<file path="config.mk">
export PLATFORM = asap7
export DESIGN_NAME = halton_gen_param
export DESIGN_NICKNAME = d
export VERILOG_FILES = /design/src/rtl/halton_pkg.sv /design/src/rtl/vdc_digit_engine.sv /design/src/rtl/halton_gen_param.sv
export SDC_FILE = /design/constraint.sdc
export NUM_CORES = 1
export LEC_CHECK = 0
export BUFFER_PORTS_ARGS = -buffer_cell BUFx2_ASAP7_75t_R
export CAP_MARGIN = 40
export CORE_AREA = 1 1 32.2 29.3
export CORNER = BC
export CTS_BUF_LIST = BUFx8_ASAP7_75t_R
export CTS_CLUSTER_SIZE = 24
export DETAILED_ROUTE_END_ITERATION = 12
export DIE_AREA = 0 0 33.2 30.3
export SLEW_MARGIN = 20
export SYNTH_ARGS = -nofsm -noshare
export SYNTH_HDL_FRONTEND = slang
export SYNTH_SLANG_ARGS = --single-unit
export TNS_END_PERCENT = 1
</file>
<file path="constraint.sdc">
# times in ps, capacitances in fF
create_clock -name clk -period 985 [get_ports clk]
set_clock_uncertainty 5 [all_clocks]
set_input_delay 197 -clock clk [delete_from_list [all_inputs] [get_ports clk]]
set_output_delay 197 -clock clk [all_outputs]
set_load 5 [all_outputs]
</file>
<file path="src/rtl/halton_pkg.sv">
// rtl/halton_pkg.sv - shared types and elaboration helpers for the Halton generator
package halton_pkg;

    typedef enum logic [1:0] {
        IDLE = 2'd0,
        CALC = 2'd1,
        OUT  = 2'd2
    } state_t;

    // Integer power; used to derive the per-dimension scale factor
    function automatic longint unsigned ipow(input int unsigned base, input int unsigned exp);
        longint unsigned result;
        result = 64'd1;
        for (int unsigned i = 0; i < exp; i++) begin
            result = result * longint'(base);
        end
        return result;
    endfunction

    function automatic int unsigned imax(input int unsigned a, input int unsigned b);
        return (a > b) ? a : b;
    endfunction

    // True when the factor is representable in a width-bit unsigned value
    function automatic bit factor_fits(input longint unsigned f, input int unsigned width);
        if (width >= 64) begin
            return 1'b1;
        end
        return f < (64'd1 << width);
    endfunction

    // A dimension is legal when its base is >=2, it keeps at least one digit
    // and its factor fits the datapath
    function automatic bit dim_params_ok(input int unsigned width, input int unsigned base,
                                         input int unsigned scale);
        return (base >= 2) && (scale >= 1) && factor_fits(ipow(base, scale), width);
    endfunction

endpackage

</file>
<file path="src/rtl/vdc_digit_engine.sv">
// rtl/vdc_digit_engine.sv - one-digit-per-cycle Van der Corput radical-inverse engine
module vdc_digit_engine
    import halton_pkg::*;
#(
    parameter int unsigned WIDTH = 32,
    parameter int unsigned BASE  = 2,
    parameter int unsigned SCALE = 11
) (
    input  logic             clk,
    input  logic             rst_n,
    input  logic             load,
    input  logic             step_en,
    input  logic [WIDTH-1:0] k_in,
    output logic [WIDTH-1:0] acc
);

    localparam int unsigned      SW     = $clog2(SCALE + 1);
    localparam logic [WIDTH-1:0] B      = WIDTH'(BASE);
    localparam logic [WIDTH-1:0] FACTOR = WIDTH'(ipow(BASE, SCALE));

    logic [WIDTH-1:0] k_q;
    logic [WIDTH-1:0] fac_q;
    logic [WIDTH-1:0] acc_q;
    logic [SW-1:0]    step_q;

    logic [WIDTH-1:0] digit;
    logic [WIDTH-1:0] fac_div;
    logic [WIDTH-1:0] k_div;
    logic             can_step;

    // Constant-divisor digit extraction for the current step
    always_comb begin
        digit    = k_q % B;
        fac_div  = fac_q / B;
        k_div    = k_q / B;
        can_step = step_en && (step_q < SW'(SCALE)) && (k_q != '0);
    end

    // Load a fresh index, then peel off one low-order digit per enabled cycle;
    // digits past SCALE are dropped and a zero remainder freezes the engine
    always_ff @(posedge clk or negedge rst_n) begin
        if (!rst_n) begin
            k_q    <= '0;
            fac_q  <= '0;
            acc_q  <= '0;
            step_q <= '0;
        end else if (load) begin
            k_q    <= k_in;
            fac_q  <= FACTOR;
            acc_q  <= '0;
            step_q <= '0;
        end else if (can_step) begin
            k_q    <= k_div;
            fac_q  <= fac_div;
            acc_q  <= acc_q + digit * fac_div;
            step_q <= step_q + SW'(1);
        end
    end

    assign acc = acc_q;

endmodule

</file>
<file path="src/rtl/halton_gen_param.sv">
// rtl/halton_gen_param.sv - 2-D Halton point generator with request/result handshakes
module halton_gen_param
    import halton_pkg::*;
#(
    parameter int unsigned WIDTH   = 32,
    parameter int unsigned BASE_0  = 2,
    parameter int unsigned SCALE_0 = 11,
    parameter int unsigned BASE_1  = 3,
    parameter int unsigned SCALE_1 = 7
) (
    input  logic             clk,
    input  logic             rst_n,
    input  logic             pop_valid,
    output logic             pop_ready,
    input  logic             reseed_enable,
    input  logic [WIDTH-1:0] seed,
    output logic             out_valid,
    input  logic             out_ready,
    output logic [WIDTH-1:0] halton_out_0,
    output logic [WIDTH-1:0] halton_out_1
);

    localparam int unsigned L  = imax(SCALE_0, SCALE_1);
    localparam int unsigned CW = $clog2(L + 1);

    // Reject illegal bases or factors that would overflow the datapath
    if (!dim_params_ok(WIDTH, BASE_0, SCALE_0)) begin : g_bad_dim0
        $error("halton_gen_param: BASE_0/SCALE_0 illegal for WIDTH");
    end
    if (!dim_params_ok(WIDTH, BASE_1, SCALE_1)) begin : g_bad_dim1
        $error("halton_gen_param: BASE_1/SCALE_1 illegal for WIDTH");
    end

    state_t           state;
    state_t           state_nxt;
    logic [WIDTH-1:0] count;
    logic [CW-1:0]    calc_cnt;
    logic             ready_q;
    logic             valid_q;
    logic [WIDTH-1:0] out0_q;
    logic [WIDTH-1:0] out1_q;

    logic             accept;
    logic             calc_done;
    logic             eng_step;
    logic [WIDTH-1:0] k_next;
    logic [WIDTH-1:0] acc0;
    logic [WIDTH-1:0] acc1;

    assign k_next = count + WIDTH'(1);

    // State register
    always_ff @(posedge clk or negedge rst_n) begin
        if (!rst_n) begin
            state <= IDLE;
        end else begin
            state <= state_nxt;
        end
    end

    // Next-state logic; reseed overrides everything
    always_comb begin
        state_nxt = state;
        if (reseed_enable) begin
            state_nxt = IDLE;
        end else begin
            case (state)
                IDLE:    if (accept)    state_nxt = CALC;
                CALC:    if (calc_done) state_nxt = OUT;
                OUT:     if (out_ready) state_nxt = IDLE;
                default: state_nxt = IDLE;
            endcase
        end
    end

    // Handshake and engine control decoded from state; ready_q keeps
    // pop_ready low while reset is held
    always_comb begin
        pop_ready = ready_q && (state == IDLE) && !reseed_enable;
        accept    = pop_valid && pop_ready;
        calc_done = (state == CALC) && (calc_cnt == CW'(L));
        eng_step  = (state == CALC) && !calc_done && !reseed_enable;
    end

    // Counter, step timer and result registers
    always_ff @(posedge clk or negedge rst_n) begin
        if (!rst_n) begin
            ready_q  <= 1'b0;
            count    <= '0;
            calc_cnt <= '0;
            valid_q  <= 1'b0;
            out0_q   <= '0;
            out1_q   <= '0;
        end else begin
            ready_q <= 1'b1;
            if (reseed_enable) begin
                count    <= seed;
                calc_cnt <= '0;
                valid_q  <= 1'b0;
                out0_q   <= '0;
                out1_q   <= '0;
            end else begin
                if (accept) begin
                    count    <= k_next;
                    calc_cnt <= '0;
                end else if (eng_step) begin
                    calc_cnt <= calc_cnt + CW'(1);
                end
                if (calc_done) begin
                    out0_q  <= acc0;
                    out1_q  <= acc1;
                    valid_q <= 1'b1;
                end else if ((state == OUT) && out_ready) begin
                    valid_q <= 1'b0;
                end
            end
        end
    end

    vdc_digit_engine #(
        .WIDTH (WIDTH),
        .BASE  (BASE_0),
        .SCALE (SCALE_0)
    ) u_eng0 (
        .clk     (clk),
        .rst_n   (rst_n),
        .load    (accept),
        .step_en (eng_step),
        .k_in    (k_next),
        .acc     (acc0)
    );

    vdc_digit_engine #(
        .WIDTH (WIDTH),
        .BASE  (BASE_1),
        .SCALE (SCALE_1)
    ) u_eng1 (
        .clk     (clk),
        .rst_n   (rst_n),
        .load    (accept),
        .step_en (eng_step),
        .k_in    (k_next),
        .acc     (acc1)
    );

    assign out_valid    = valid_q;
    assign halton_out_0 = out0_q;
    assign halton_out_1 = out1_q;

endmodule
</file>
==> metrics, run 1 <==
status complete, but fails checks; failing checks setup timing; final WL 7230 um; top_reg_cell synth DFFASRHQNx1; clock sinks 262; chip height 30.3 um; syn_area_per_cell 0.130 um2; layout cell share with drive strength beyond 1 0.347; synthesized flop and latch total 262; CTS tree done; # DRC 0; TritonCTS buffer count 34; Critical Path End Type register; Layout area overhead 15.0%; M4 WL 633 um; ant diodes 0; CTS Buffer Depth 3; CP arrival 1113 ps; Max Used Layer M5; die area 1010 um2; Slew Viols, Final 0; routed vias/inst 7.81; leak pwr 0.202 uW; Clk Latency, worst-skew pair 65 ps; DR iter-0 viols 803; post-route insts no fill 3104; Netlist cell types 57; fin nets 2865; FFs w/ async S/R, synth 1.00; R2R Path End u_eng1.acc[21]; io pins 103; M2 Wirelength 2760 um; crit path from u_eng1.k_q[30]; Adder-Cell Fraction of Synth Area 0.00728; Slew @ Worst Pin 225 ps; core footprint 875 um2; Simple-Gate Fraction of Synth Area 0.238; All-Layer GR Usage 0.0838; CP max FO 8; Yosys top cell by area DFFASRHQNx1; final period utilization 1.09; worst setup path class reg2reg; H-tree depth 2; Pre-antenna DRT Iters 4; DR vias 24300; Slew headroom 0.296; Worst Reg-to-Reg Cells 44; slowest stage delay, CP 56 ps; slowest CP cell DFFASRHQNx1; Layout fillers 4194; Yosys top cell area share 0.326; clk slew on worst S/H paths 12 ps; number of I/O port buffers 102; Row Count 104; reg2reg start u_eng1.k_q[30]; first-pass GRT wire length 11300 um; fmax 935 MHz; fin util 0.400; # setup viols final 25; post-route ant nets 0; compound-cell area share of the yosys netlist 0.298; post-DP HPWL 5130 um; synth warn 1; main combinational cell family by area after synthesis compound AO/OA/AOI/OAI gates; Max Cap Viol 0; Setup crit start kind register; RSZ-0062 raised after global routing yes; Placer Congestion 0.589; Power Dens Cells 12000 nW/um2; largest net degree at the start of global routing 103; Placed Instances 3011; min Tclk post-route 1070 ps; worst reg-to-reg setup slack -85 ps; Worst Setup EP u_eng1.acc[21]; starting density of the core 0.348; WL/cell 2.33 um; Worst VDD drop 4910 uV; final worst-path setup slack -85.0 ps; XOR/XNOR Fraction of Synth Area 0.0513; mapped cell area 304 um2; vias in the first global route 22000; final hold violation count 0; worst path required time 1028 ps; GRT Residual Overflow 0; M3 WL 3710 um; die width 33.2 um; top post-synthesis cells by area DFFASRHQNx1 33%, AO21x1 6.8%, NAND2x1 4.6%, OA211x2 4.2%, OR3x1 3.9%; CTS root buf BUFx8; hold_ws 35.9 ps; Mapped Cells 2341; Hold Crit Class reg2reg; sequential area share after synthesis 0.326
## report_power, final
| group | internal [uW] | switching, uW |
|---|---|---|
| clock network | 192 | 154 |
| logic | 1810 | 1490 |
| registers | 394 | 148 |
| total | 2390 | 1790 |
## placed cells by master (no fill, tap or decap), types with 8 or more instances in the layout
master,count
OR4x1,24
BUFx3,209
DFFASRHQNx1,262
TIEHIx1,263
XOR2x2,36
OA21x2,106
AND3x1,115
AOI21x1,39
INVx1,241
XNOR2x2,58
OAI22x1,10
OR2x2,67
OAI21x1,77
OR5x1,12
BUFx8,41
AO22x1,18
AND4x1,27
OR3x2,10
NAND2x2,8
AOI211x1,13
AND2x2,131
AO32x1,46
NOR2x1,69
BUFx6f,26
BUFx2,101
AND5x1,9
OA31x2,8
OA211x2,110
AO21x1,232
AOI22x1,26
AO221x1,46
OR3x1,137
AOI221x1,9
AO31x2,14
NAND2x1,158
## repair_timing
action,in CTS,in global routing
cloned,3,0
setup buffers,29,1
pin swaps,61,24
setup endpoints to repair,26,26
resized for setup,14,4
hold buffers,0,0
## stage by stage
step           setup WS, ps  cell area (um2)  total power [uW]  setup TNS (ps)
6_report              -85.0              350              4180           -1658
5_1_grt                -108              350              4320           -2271
3_5_place_dp           -109              337              3680           -2248
3_3_place_gp          -95.1              337              3650           -1902
4_1_cts               -75.6              349              4160           -1454
2_1_floorplan          -128              316              2960           -2662
## area by class of cell
type                       instances  area, um2  share of cell area
inverter                         233       10.3              0.0294
timing repair buffer             343       31.2              0.0891
tie                              263       11.5              0.0329
tap                              261       7.61              0.0218
clock buffer                      41       7.17              0.0205
clock inverter                    17      0.919             0.00263
sequential                       262       99.3               0.284
multi-input combinational       1684        182               0.520
## synth_stat cells (58+ instances only)
library cell and number:
DFFASRHQNx1 262, AO21x1 237, INVx1 230, NAND2x1 160, OR3x1 137, AND2x2 133, BUFx2 128, AND3x1 116
OA211x2 110, OA21x2 106, OAI21x1 77, NOR2x1 70, OR2x2 67, XNOR2x2 58
## metal layers
metal / up-vias / track usage
M3: 1441 / 0.177
M6: 0 / 0
M1: 8999 / -
M5: 0 / 0.0124
M4: 150 / 0.0181
M7: - / 0
M2: 13700 / 0.198
## critical path, delay by kind of cell (launching register included)
kind,cells,cell delay (ps)
AND/OR/NAND/NOR,15,368
buffers and inverters,7,123
XOR/XNOR,1,28
AO/OA/AOI/OAI,19,406
flip-flops,1,56
adder cells (fa/ha/maj),2,56
## flip-flops by register name, summed over array words and instances (netlist names), 11 cells and up
signal	count
halton_out_0	32
halton_out_1	32
u_eng1.fac_q	12
u_eng0.k_q	32
u_eng0.acc	32
u_eng0.fac_q	11
count	32
u_eng1.acc	32
u_eng1.k_q	32
## worst min-delay path by stage
| stage | cells past startpoint | slack [ps] | to | startpoint |
|---|---|---|---|---|
| 2_1_floorplan | 1 | 33 | u_eng0.fac_q[1] | u_eng0.fac_q[2] |
| 3_3_place_gp | 1 | 35 | u_eng0.k_q[18] | u_eng0.k_q[18] |
| 3_5_place_dp | 1 | 36 | u_eng0.k_q[24] | u_eng0.k_q[24] |
| 4_1_cts | 1 | 36 | u_eng0.k_q[24] | u_eng0.k_q[24] |
| 5_1_grt | 1 | 37 | u_eng0.k_q[10] | u_eng0.k_q[10] |
| 6_report | 1 | 36 | u_eng0.k_q[24] | u_eng0.k_q[24] |
## kinds of logic (layout without fill, tap and decap cells)
kind of cell    Yosys count  after routing
compound gates          781            782
xor+xnor                 97             97
fa+ha+maj                13             13
buf+inv                 396            634
flops                   262            262
other cells               1            263
simple gates            791            792
No activity file was read; power rests on OpenSTA's default activity.
==> inputs of run 2 (changes only) <==
ABC_AREA = 1   (was not set)
CORE_AREA = 1 1 30.8 28   (was 1 1 32.2 29.3)
DIE_AREA = 0 0 31.8 29   (was 0 0 33.2 30.3)
==> metrics, run 2 <==
post-route insts no fill 3025 (-2.5%); # setup viols final 36 (+44%); Slew Viols, Final 0 (unchanged); most frequent cells after synthesis 397 x INVx1, 262 x DFFASRHQNx1, 172 x NAND2x1; commonest non-fill, non-tap cell in the layout INVx1; syn_area_per_cell 0.128 um2 (-1.5%); io pins 103 (unchanged); Setup WS pre-CTS -406 ps (-297 ps); final WL 6200 um (-14%); CTS Buffer Depth 3 (unchanged); WL/cell 2.05 um (-12%); most frequent cells in the layout 392 x INVx1, 263 x TIEHIx1, 262 x DFFASRHQNx1, 244 x BUFx3, 164 x OAI21x1; die width 31.8 um (-4.2%); Layout fillers 3965 (-5.5%); post-route ant nets 0 (unchanged); top_reg_cell synth DFFASRHQNx1; clk slew on worst S/H paths 12 ps (about the same); first-pass GRT wire length 9880 um (-12%); slowest stage delay, CP 57 ps (about the same); slowest CP cell DFFASRHQNx1; Slew @ Worst Pin 168 ps (-57.3 ps); final period utilization 1.40 (+0.316); Pre-antenna DRT Iters 4 (unchanged); Max Cap Viol 0 (unchanged); fin nets 2796 (-2.4%); Final TNS setup -11703 ps (-10044 ps); die area 922 um2 (-8.3%); chip height 29 um (-4.3%); number of I/O port buffers 102 (unchanged); CTS root buf BUFx8; sequential area share after synthesis 0.358 (+0.0320); Setup crit start kind register; starting density of the core 0.348 (+0.000667); Row Count 99 (-4.8%); synthesized flop and latch total 262 (unchanged); worst path required time 1028 ps (about the same); Critical Path End Type register; Mapped Cells 2165 (-7.5%); DP Area 321 um2 (-5.0%); # DRC 0 (unchanged); cts hold-fix bufs 0 (unchanged); worst setup path class reg2reg; most instantiated library cell after synthesis INVx1; clock sinks 262 (unchanged); status complete, but fails checks; mapped cell area 277 um2 (-8.9%); RSZ-0062 raised after global routing yes; GRT Residual Overflow 0 (unchanged); Clk Latency, worst-skew pair 65 ps (about the same); Hold Crit Class reg2reg; Netlist cell types 44 (-23%); synth warn 1 (unchanged); DR iter-0 viols 461 (-43%); fmax 724 MHz (-23%); CP max FO 9 (+1); core footprint 795 um2 (-9.1%); final hold violation count 0 (unchanged); Placed Instances 2940 (-2.4%); CP arrival 1425 ps (+312 ps); DR vias 20800 (-14%); All-Layer GR Usage 0.0816 (-0.00224); post-DP HPWL 4690 um (-8.6%); Slew headroom 0.475 (+0.179); Placer Congestion 0.575 (-2.3%); H-tree depth 2 (unchanged); Layout area overhead 20.3%; Yosys top cell by area DFFASRHQNx1; layout cell share with drive strength beyond 1 0.273 (-0.0742); CP most frequent cell NAND2x2; CTS tree done; failing checks setup timing; vias in the first global route 19500 (-11%); FFs w/ async S/R, synth 1.00 (unchanged); top post-synthesis cells by area DFFASRHQNx1 36%, OAI21x1 6.9%, INVx1 6.3%, AOI21x1 5.9%, NAND2x1 5.4%; ant diodes 0 (unchanged); final worst-path setup slack -397 ps (-312 ps); routed vias/inst 6.89 (-12%); TritonCTS buffer count 35 (+2.9%); min Tclk post-route 1382 ps (+312 ps); Yosys top cell area share 0.358 (+0.0320); final instance area 333 um2 (-4.7%); largest net degree at the start of global routing 88 (-15%)
run 2: changes by cell type in the layout (fill, tap and decap cells not counted), moves of 80 or more:
cell / previous run / this run
OAI21x1: 77 / 164
OR3x1: 137 / 5
OA211x2: 110 / 6
AO21x1: 232 / 152
AOI21x1: 39 / 140
INVx1: 241 / 392
run 2: area by class of cell:
cell class	instances	area [um2]	area share
Inverter	432	19.7	0.0590
Clock inverter	21	1.28	0.00385
Timing Repair Buffer	374	33.9	0.102
Tap cell	248	7.23	0.0217
Multi-Input combinational cell	1384	153	0.460
Sequential cell	262	99.3	0.298
Tie cell	263	11.5	0.0345
Clock buffer	41	7.17	0.0215
run 2: layer usage:
layer | routed length (um) | GRT usage | up-vias | part of all wire
M7 | 0 | 0 | - | 0
M6 | 0 | 0 | 0 | 0
M5 | 157 | 0.0153 | 0 | 0.025
M4 | 452 | 0.0146 | 137 | 0.073
M3 | 3160 | 0.174 | 909 | 0.51
M2 | 2430 | 0.192 | 11700 | 0.39
M1 | - | - | 8052 | -
run 2: worst paths after layout:
kind                           startpoint  slack [ps]                to  cells past startpoint
hold reg to reg             u_eng0.acc[2]          34     u_eng0.acc[2]                      1
min in group asynchronous           rst_n         146  halton_out_1[17]                      1
hold / removal              u_eng0.acc[2]          34     u_eng0.acc[2]                      1
max in group asynchronous           rst_n         681         count[21]                      3
setup / recovery           u_eng1.k_q[31]        -397    u_eng1.acc[19]                     93
setup reg to reg           u_eng1.k_q[31]        -397    u_eng1.acc[19]                     93
run 2: logic make-up (layout without fill, tap and decap cells):
family / Yosys count / count (layout) / synth area share
simple gates: 658 / 658 / 0.237
compound gates: 676 / 676 / 0.280
buf+inv: 518 / 868 / 0.0939
flops: 262 / 262 / 0.358
fa+ha+maj: 9 / 9 / 0.00610
other cells: 1 / 263 / 0.000158
xor+xnor: 41 / 41 / 0.0237
run 2: through the flow:
step	utilization	hold slack (ps)
6_report	0.419	33.5
5_1_grt	0.419	34.9
3_5_place_dp	0.403	33.1
3_3_place_gp	0.401	32.8
2_1_floorplan	-	31.4
4_1_cts	0.417	33.4
run 2: what timing repair did:
item,4_1_cts,5_1_grt
setup endpoints to repair,36,37
resized for setup,29,10
pin swaps,73,70
setup buffers,13,7
run 2: critical path: cells and delay by family (launching register included):
family	cells	cell delay [ps]
buffers and inverters	21	267
DFF	1	57
AOI/OAI and AO/OA	18	250
xor gates and xnor gates	1	28
and+or+nand+nor	53	732
Power of run 2 is left out: the tool's default activity adds up to more than one toggle a clock period on the data nets, which glitch-free logic cannot reach.
